===== src/rtl/mem_arbiter_pkg.sv =====
// Shared definitions for the unified I/D memory arbiter.
// Owner encodings tag which port the RAM response in flight belongs to.
package mem_arbiter_pkg;

  localparam int DATA_W           = 32;
  localparam int DEF_ADDR_W       = 10;
  localparam int DEF_MAX_D_STREAK = 4;

  typedef logic [DATA_W-1:0] word_t;

  localparam logic [1:0] OWNER_NONE = 2'd0;
  localparam logic [1:0] OWNER_I    = 2'd1;
  localparam logic [1:0] OWNER_D    = 2'd2;

endpackage


===== src/rtl/mem_arbiter_if.sv =====
// CPU fetch/data request ports plus the shared RAM port, as seen by the arbiter (slave)
// and by the CPU/RAM side that drives it (master).
interface mem_arbiter_if
  import mem_arbiter_pkg::*;
#(
  parameter int ADDR_W = DEF_ADDR_W
);
  logic              i_req;
  logic [31:0]       i_addr;
  logic              i_gnt;
  logic              i_rvalid;
  word_t             i_rdata;

  logic              d_req;
  logic              d_we;
  logic [31:0]       d_addr;
  word_t             d_wdata;
  logic              d_gnt;
  logic              d_rvalid;
  word_t             d_rdata;

  logic              m_en;
  logic              m_we;
  logic [ADDR_W-1:0] m_addr;
  word_t             m_wdata;
  word_t             m_rdata;

  modport slave (
    input  i_req, i_addr, d_req, d_we, d_addr, d_wdata, m_rdata,
    output i_gnt, i_rvalid, i_rdata, d_gnt, d_rvalid, d_rdata,
           m_en, m_we, m_addr, m_wdata
  );

  modport master (
    output i_req, i_addr, d_req, d_we, d_addr, d_wdata, m_rdata,
    input  i_gnt, i_rvalid, i_rdata, d_gnt, d_rvalid, d_rdata,
           m_en, m_we, m_addr, m_wdata
  );
endinterface


===== src/rtl/mem_arbiter_streak_cnt.sv =====
// Saturating count of consecutive data-port wins while fetch is waiting.
// clr has priority over inc; sat flags the count has reached MAX.
module arb_streak_cnt #(
  parameter int MAX = 4,
  parameter int W   = (MAX < 1) ? 1 : $clog2(MAX + 1)
) (
  input  logic         clk,
  input  logic         rst,
  input  logic         clr,
  input  logic         inc,
  output logic [W-1:0] cnt,
  output logic         sat
);
  localparam logic [W-1:0] MAX_V = W'(MAX);

  logic [W-1:0] cnt_d, cnt_q;

  always_comb begin
    cnt_d = cnt_q;
    if (clr) begin
      cnt_d = '0;
    end else if (inc && (cnt_q != MAX_V)) begin
      cnt_d = cnt_q + W'(1);
    end
  end

  always_ff @(posedge clk) begin
    if (!rst) begin
      cnt_q <= '0;
    end else begin
      cnt_q <= cnt_d;
    end
  end

  assign cnt = cnt_q;
  assign sat = (cnt_q == MAX_V);
endmodule


===== src/rtl/mem_arbiter.sv =====
// Shares one single-port RAM between instruction fetch and data ports; data wins
// unless fetch has lost MAX_D_STREAK times in a row. One grant per cycle, 1-cycle response.
module mem_arbiter
  import mem_arbiter_pkg::*;
#(
  parameter int ADDR_W       = DEF_ADDR_W,
  parameter int MAX_D_STREAK = DEF_MAX_D_STREAK
) (
  input  logic          clk,
  input  logic          rst,
  mem_arbiter_if.slave  bus
);
  localparam int SW = (MAX_D_STREAK < 1) ? 1 : $clog2(MAX_D_STREAK + 1);

  logic          i_win, d_win;
  logic          streak_sat;
  logic [SW-1:0] streak_cnt;
  logic [1:0]    owner_d, owner_q;
  logic          d_we_d, d_we_q;

  // Grants are suppressed during reset so nothing issued then can produce a response.
  always_comb begin
    i_win = 1'b0;
    d_win = 1'b0;
    if (rst) begin
      if (bus.d_req && !(bus.i_req && streak_sat)) begin
        d_win = 1'b1;
      end else if (bus.i_req) begin
        i_win = 1'b1;
      end
    end
  end

  assign bus.i_gnt   = i_win;
  assign bus.d_gnt   = d_win;
  assign bus.m_en    = i_win | d_win;
  assign bus.m_we    = d_win & bus.d_we;
  assign bus.m_addr  = d_win ? bus.d_addr[ADDR_W+1:2] :
                       i_win ? bus.i_addr[ADDR_W+1:2] : '0;
  assign bus.m_wdata = d_win ? bus.d_wdata : '0;

  always_comb begin
    owner_d = OWNER_NONE;
    d_we_d  = 1'b0;
    if (i_win) begin
      owner_d = OWNER_I;
    end else if (d_win) begin
      owner_d = OWNER_D;
      d_we_d  = bus.d_we;
    end
  end

  always_ff @(posedge clk) begin
    if (!rst) begin
      owner_q <= OWNER_NONE;
      d_we_q  <= 1'b0;
    end else begin
      owner_q <= owner_d;
      d_we_q  <= d_we_d;
    end
  end

  arb_streak_cnt #(.MAX(MAX_D_STREAK), .W(SW)) u_streak (
    .clk (clk),
    .rst (rst),
    .clr (i_win | ~bus.i_req),
    .inc (d_win & bus.i_req),
    .cnt (streak_cnt),
    .sat (streak_sat)
  );

  // Writes are acknowledged with zero data rather than the RAM's stale read word.
  assign bus.i_rvalid = rst && (owner_q == OWNER_I);
  assign bus.d_rvalid = rst && (owner_q == OWNER_D);
  assign bus.i_rdata  = bus.i_rvalid ? bus.m_rdata : '0;
  assign bus.d_rdata  = (bus.d_rvalid && !d_we_q) ? bus.m_rdata : '0;

  logic unused_addr_bits;
  assign unused_addr_bits = ^{bus.i_addr[31:ADDR_W+2], bus.i_addr[1:0],
                              bus.d_addr[31:ADDR_W+2], bus.d_addr[1:0], streak_cnt};
endmodule

===== src/flat_wrapper.sv =====
// flat-port wrapper written by rule: the top's interface ports become plain ports
module mem_arbiter_flat import mem_arbiter_pkg::*;
#(
  parameter int ADDR_W       = DEF_ADDR_W,
  parameter int MAX_D_STREAK = DEF_MAX_D_STREAK
)
  (clk, rst, bus_i_req, bus_i_addr, bus_d_req, bus_d_we, bus_d_addr, bus_d_wdata, bus_m_rdata, bus_i_gnt, bus_i_rvalid, bus_i_rdata, bus_d_gnt, bus_d_rvalid, bus_d_rdata, bus_m_en, bus_m_we, bus_m_addr, bus_m_wdata);
  mem_arbiter_if #(.ADDR_W(ADDR_W)) bus_i ();
  input  logic clk;
  input  logic rst;
  input wire logic [$bits(bus_i.i_req)-1:0] bus_i_req;
  input wire logic [$bits(bus_i.i_addr)-1:0] bus_i_addr;
  input wire logic [$bits(bus_i.d_req)-1:0] bus_d_req;
  input wire logic [$bits(bus_i.d_we)-1:0] bus_d_we;
  input wire logic [$bits(bus_i.d_addr)-1:0] bus_d_addr;
  input wire logic [$bits(bus_i.d_wdata)-1:0] bus_d_wdata;
  input wire logic [$bits(bus_i.m_rdata)-1:0] bus_m_rdata;
  output wire logic [$bits(bus_i.i_gnt)-1:0] bus_i_gnt;
  output wire logic [$bits(bus_i.i_rvalid)-1:0] bus_i_rvalid;
  output wire logic [$bits(bus_i.i_rdata)-1:0] bus_i_rdata;
  output wire logic [$bits(bus_i.d_gnt)-1:0] bus_d_gnt;
  output wire logic [$bits(bus_i.d_rvalid)-1:0] bus_d_rvalid;
  output wire logic [$bits(bus_i.d_rdata)-1:0] bus_d_rdata;
  output wire logic [$bits(bus_i.m_en)-1:0] bus_m_en;
  output wire logic [$bits(bus_i.m_we)-1:0] bus_m_we;
  output wire logic [$bits(bus_i.m_addr)-1:0] bus_m_addr;
  output wire logic [$bits(bus_i.m_wdata)-1:0] bus_m_wdata;
  assign bus_i.i_req = bus_i_req;
  assign bus_i.i_addr = bus_i_addr;
  assign bus_i.d_req = bus_d_req;
  assign bus_i.d_we = bus_d_we;
  assign bus_i.d_addr = bus_d_addr;
  assign bus_i.d_wdata = bus_d_wdata;
  assign bus_i.m_rdata = bus_m_rdata;
  assign bus_i_gnt = bus_i.i_gnt;
  assign bus_i_rvalid = bus_i.i_rvalid;
  assign bus_i_rdata = bus_i.i_rdata;
  assign bus_d_gnt = bus_i.d_gnt;
  assign bus_d_rvalid = bus_i.d_rvalid;
  assign bus_d_rdata = bus_i.d_rdata;
  assign bus_m_en = bus_i.m_en;
  assign bus_m_we = bus_i.m_we;
  assign bus_m_addr = bus_i.m_addr;
  assign bus_m_wdata = bus_i.m_wdata;
  mem_arbiter #(.ADDR_W(ADDR_W), .MAX_D_STREAK(MAX_D_STREAK)) u_core (.clk(clk), .rst(rst), .bus(bus_i));
endmodule

===== config.mk =====
export PLATFORM = asap7
export DESIGN_NAME = mem_arbiter_flat
export DESIGN_NICKNAME = d
export VERILOG_FILES = /design/src/rtl/mem_arbiter_pkg.sv /design/src/rtl/mem_arbiter_if.sv /design/src/rtl/mem_arbiter_streak_cnt.sv /design/src/rtl/mem_arbiter.sv /design/src/flat_wrapper.sv
export SDC_FILE = /design/constraint.sdc
export NUM_CORES = 1
export LEC_CHECK = 0
export BUFFER_PORTS_ARGS = -buffer_cell BUFx3_ASAP7_75t_R
export CORE_MARGIN = 2
export CORE_UTILIZATION = 29
export CORNER = TC
export DETAILED_ROUTE_END_ITERATION = 12
export PLACE_DENSITY = 0.88
export SYNTH_ARGS = -nofsm -noshare
export SYNTH_HDL_FRONTEND = slang
export SYNTH_SLANG_ARGS = --single-unit

===== constraint.sdc =====
# times in ps, capacitances in fF
create_clock -name clk -period 325 [get_ports clk]
set_clock_uncertainty 5 [all_clocks]
set_input_delay 16.25 -clock clk [delete_from_list [all_inputs] [get_ports clk]]
set_output_delay 16.25 -clock clk [all_outputs]
set_load 1 [all_outputs]

Yosys cells after proc, flatten, opt, wreduce, memory -nomap -nowiden
Cells that the tools add are included.
Storage, ports and cells
  bits in registers: 6
  output and inout bits: 112
  word-level logic and storage cells: 39
Operators by class
  $add $sub $neg: 1
  equality and inequality tests: 4
  mux-type cells: 12
  bitwise operators: 7
  reductions and logical operators: 11
Operator list (number)
  $mux W32: 3
  $mux W10: 2
  $logic_and A1 B1 Y1: 6
  $mux W1: 6
  $reduce_or A2 Y1: 2
  $add A3 B1 Y3 const B: 1
  $eq A3 B3 Y1 const B: 1
  $ne A3 B3 Y1 const B: 1
  $not A1 Y1: 3
  $reduce_or A3 Y1: 1
  $and A1 B1 Y1: 2
  $eq A2 B1 Y1 const B: 1
  $eq A2 B2 Y1 const B: 1
  $logic_not A1 Y1: 2
  $mux W2: 1
  $or A1 B1 Y1: 2

Longest topological paths before layout
  depth after elaboration: 8
  depth in mapped cells: 4
  depth with buffers taken out: 3

Hierarchy
Synthesis repeated with hierarchy kept, for this count alone.
Second synthesis, totals
  cell total of the unflattened synthesis: 179
  area, all modules: 17.846 um2
Modules (own cells, without submodules)
  mem_arbiter: instances 1, cells an instance 160, area each 15.455 um2, sequential area each 0.875 um2
  arb_streak_cnt: instances 1, cells an instance 19, area each 2.391 um2, sequential area each 0.875 um2

Least setup slack after synthesis
Ideal clock, no wire load.
  path kind: register to output
  start point: register u_core.u_streak.cnt_q[0] (netlist: u_core.u_streak.cnt[0])
  end point: output port bus_m_wdata[10]
  arrival: 188.4 ps
  data required time: 303.8 ps
  setup slack: 115.4 ps
  cell stages (with the launch flop): 5
  cell sequence: DFFHQNx1 > NAND2x2 > OA31x2 > BUFx3 > AND2x2
On the way
  longest elaborated chain between the ends: 7
RTL lines
  from (decl): RTL line mem_arbiter_streak_cnt.sv:16  | logic [W-1:0] cnt_d, cnt_q;
  from (signal assigned): RTL line mem_arbiter_streak_cnt.sv:31  | cnt_q <= cnt_d;
  $eq A3 B3 Y1: RTL line mem_arbiter_streak_cnt.sv:36  | assign sat = (cnt_q == MAX_V);
  $logic_and A1 B1 Y1: RTL line mem_arbiter.sv:26  | if (bus.d_req && !(bus.i_req && streak_sat)) begin
  $logic_not A1 Y1: RTL line mem_arbiter.sv:26
  $logic_and A1 B1 Y1: RTL line mem_arbiter.sv:26
  $mux W1: RTL line mem_arbiter.sv:26
  $mux W1: RTL line mem_arbiter.sv:25  | if (rst) begin
  $mux W32: RTL line mem_arbiter.sv:40  | assign bus.m_wdata = d_win ? bus.d_wdata : '0;
  to (decl): RTL line flat_wrapper.sv:27  | output wire logic [$bits(bus_i.m_wdata)-1:0] bus_m_wdata;
No other way between the ends.

Final worst setup path
  start point: register u_core.u_streak.cnt_q[0] (netlist: u_core.u_streak.cnt[0])
  end point: output port bus_m_wdata[9]
The elaborated chain is that of the path after synthesis.

==> impl_metrics.env <==
export IMPL_ys_seq_area_frac=0.116
export IMPL_power_uw=109
export IMPL_multi_input_comb_area_sq_um=12.1
export IMPL_slew_headroom=0.769
export IMPL_grt_setup_unrepaired="false"
export IMPL_area_growth_syn_to_layout_pct=124
export IMPL_ys_seq_elements=6
export IMPL_critPathArrivalTime_ps=276
export IMPL_fin_ws_ps=28.1
export IMPL_worstSkewPairLatency_ps=35
export IMPL_first_pass_iters=4
export IMPL_preCtsSetupSlack_ps=66.3
export IMPL_final_common_cell="BUFx3"
export IMPL_cts_made_buffers=3
export IMPL_yosysUniqueCellTypes=18
export IMPL_final_cell_mix="BUFx3, AND2x2, AO32x1"
export IMPL_cts_setup_buffers=0
export IMPL_hold_buffers=2
export IMPL_vias_per_cell=5.52
export IMPL_syn_area_sq_um=15.1
export IMPL_fin_nets=481
export IMPL_root_buffer="BUFx2"
export IMPL_outcome="finished clean"
export IMPL_ioPinCount=245
export IMPL_slowest_stage="DFFHQNx1"
export IMPL_setup_violations=0
export IMPL_vias=2196
export IMPL_die_w_microns=11.2
export IMPL_hp_class="in2reg"
export IMPL_path_clk_slew_ps=12
export IMPL_gp_congestion=0.529
export IMPL_fillCellCount=293
export IMPL_tightest_slew_ps=73.9
export IMPL_grt_pass1_wl_mm=1.31
export IMPL_die_y_microns=11.2
export IMPL_grt_pass1_vias=2185
export IMPL_max_freq_ghz=3.37
export IMPL_synth_area_per_cell_sq_um=0.101
export IMPL_portBuffers=200
export IMPL_routedWlPerCell_microns=2.30
export IMPL_worstPathMaxFanout=27
export IMPL_grt_max_degree=34
export IMPL_rows=26
export IMPL_period_needed_ps=297
export IMPL_synth_area_top_cells="AND2x2, DFFHQNx1, AO32x1, BUFx2, AND3x1"
export IMPL_clock_sinks=6
export IMPL_grt_overflow_total=0
export IMPL_syn_num_nets=283
export IMPL_drc_errors=0
export IMPL_dpl_hpwl_microns=849
export IMPL_n_antenna_cell=0
export IMPL_worst_path_buf_inv=2
export IMPL_routed_wl_microns=914
export IMPL_register_area_sq_um=1.75
export IMPL_antenna_left=0
export IMPL_yosys_area_top_type_share=0.586
export IMPL_start_util=0.302
export IMPL_endpoint_kind="output pin"
export IMPL_fin_crit_sh=0.913
export IMPL_ir_drop_mv=0.874
export IMPL_drive_above_1_share=0.919
export IMPL_cts_tree="done"
export IMPL_core_area_sq_um=50.0
export IMPL_totalNegativeSetupSlack_ps=0
export IMPL_yosysTopAreaCell="AND2x2"
export IMPL_design_die_area_sq_um=126
export IMPL_critPathKind="reg2out"
export IMPL_leakage_nw=45.7
export IMPL_crit_chain="NAND2x2 -> OA31x2 -> BUFx6f -> AND2x2 -> BUFx3"
export IMPL_crit_family="flip-flops"
export IMPL_synthCells=150
export IMPL_cp_required_ps=304
export IMPL_cts_max_level=1
export IMPL_startpoint_type="register"
export IMPL_cts_buffer_depth=2
export IMPL_yosysWarnings=1
export IMPL_finalHoldViolCount=0
export IMPL_power_per_cell_area_mw_per_mm2=3240
export IMPL_drtIter0Drc=38
export IMPL_postCtsResizedCells=0
export IMPL_groute_usage_overall=0.0839
export IMPL_crit_path_max_incr_delay_ps=73
export IMPL_drv_cap=0
export IMPL_drv_slew=0
-- per-layer routing --
layer	vias to the layer above	track usage	wire, microns
M1	871	-	-
M2	978	0.144	282
M3	236	0.137	322
M4	111	0.0715	166
M5	0	0.0696	143
M6	0	0	0
M7	-	0	0
-- registers in the layout, summed over array words and instances (netlist names) --
signal and cells:
u_core.u_streak.cnt 3, u_core.owner_q 2, u_core.d_we_q 1
-- worst min-delay path: cells and delay by family --
family                 cells  cell delay, ps
AOI/OAI and AO/OA          1              23
buffers and inverters      1              14
and+or+nand+nor            1               8
-- kinds of logic (layout without fill, tap and decap cells) --
family	count (synthesis)	count (layout)	synth area share
AND/OR/NAND/NOR	110	110	0.648
XOR/XNOR	1	1	0.0106
buffers and inverters	17	213	0.0821
AO/OA/AOI/OAI	16	16	0.143
flip-flops	6	6	0.116
-- final cells by class --
cell class                 count  area share
multi-input combinational    127       0.358
clock buffer                   3     0.00648
timing repair buffer         205       0.532
tap                           52      0.0449
inverter                       5     0.00648
sequential                     6      0.0518
-- cells in the mapped netlist, drive strengths merged --
| cell type | instances |
|---|---|
| AND2 | 102 |
| BUF | 12 |
| AO32 | 10 |
| DFFHQN | 6 |
| AND3 | 5 |
| INV | 5 |
| OA21 | 2 |
| OA31 | 2 |
| AND4 | 1 |
| AO31 | 1 |
| NAND2 | 1 |
| OAI21 | 1 |
| OR2 | 1 |
| XOR2 | 1 |
-- path summary, 6_finish.rpt --
check                                             from                end  slack, ps  depth (start not counted)
worst min register to register  u_core.u_streak.cnt[2]  u_core.owner_q[1]         77                          1
worst max-delay path            u_core.u_streak.cnt[0]     bus_m_wdata[9]         28                          5
worst max register to register  u_core.u_streak.cnt[0]      u_core.d_we_q        122                          3
worst min-delay path                         bus_i_req  u_core.owner_q[1]         10                          3
-- metrics by stage --
step,util,std cells,area [sq um],hold slack [ps]
6_report,0.675,398,33.8,9.73
5_1_grt,0.675,398,33.8,10.9
4_1_cts,0.675,398,33.8,9.53
3_5_place_dp,0.668,393,33.4,35.0
3_3_place_gp,0.668,393,33.4,34.3
2_1_floorplan,-,150,15.1,13.1
-- power breakdown --
group          leakage [nW]  internal [mW]  switching [mW]  total [mW]
combinational          44.2         0.0470          0.0226      0.0697
sequential             1.34         0.0227        0.000638      0.0233
clock                 0.205        0.00933         0.00701      0.0163
Note: power is estimated with default switching activity, not from simulation.
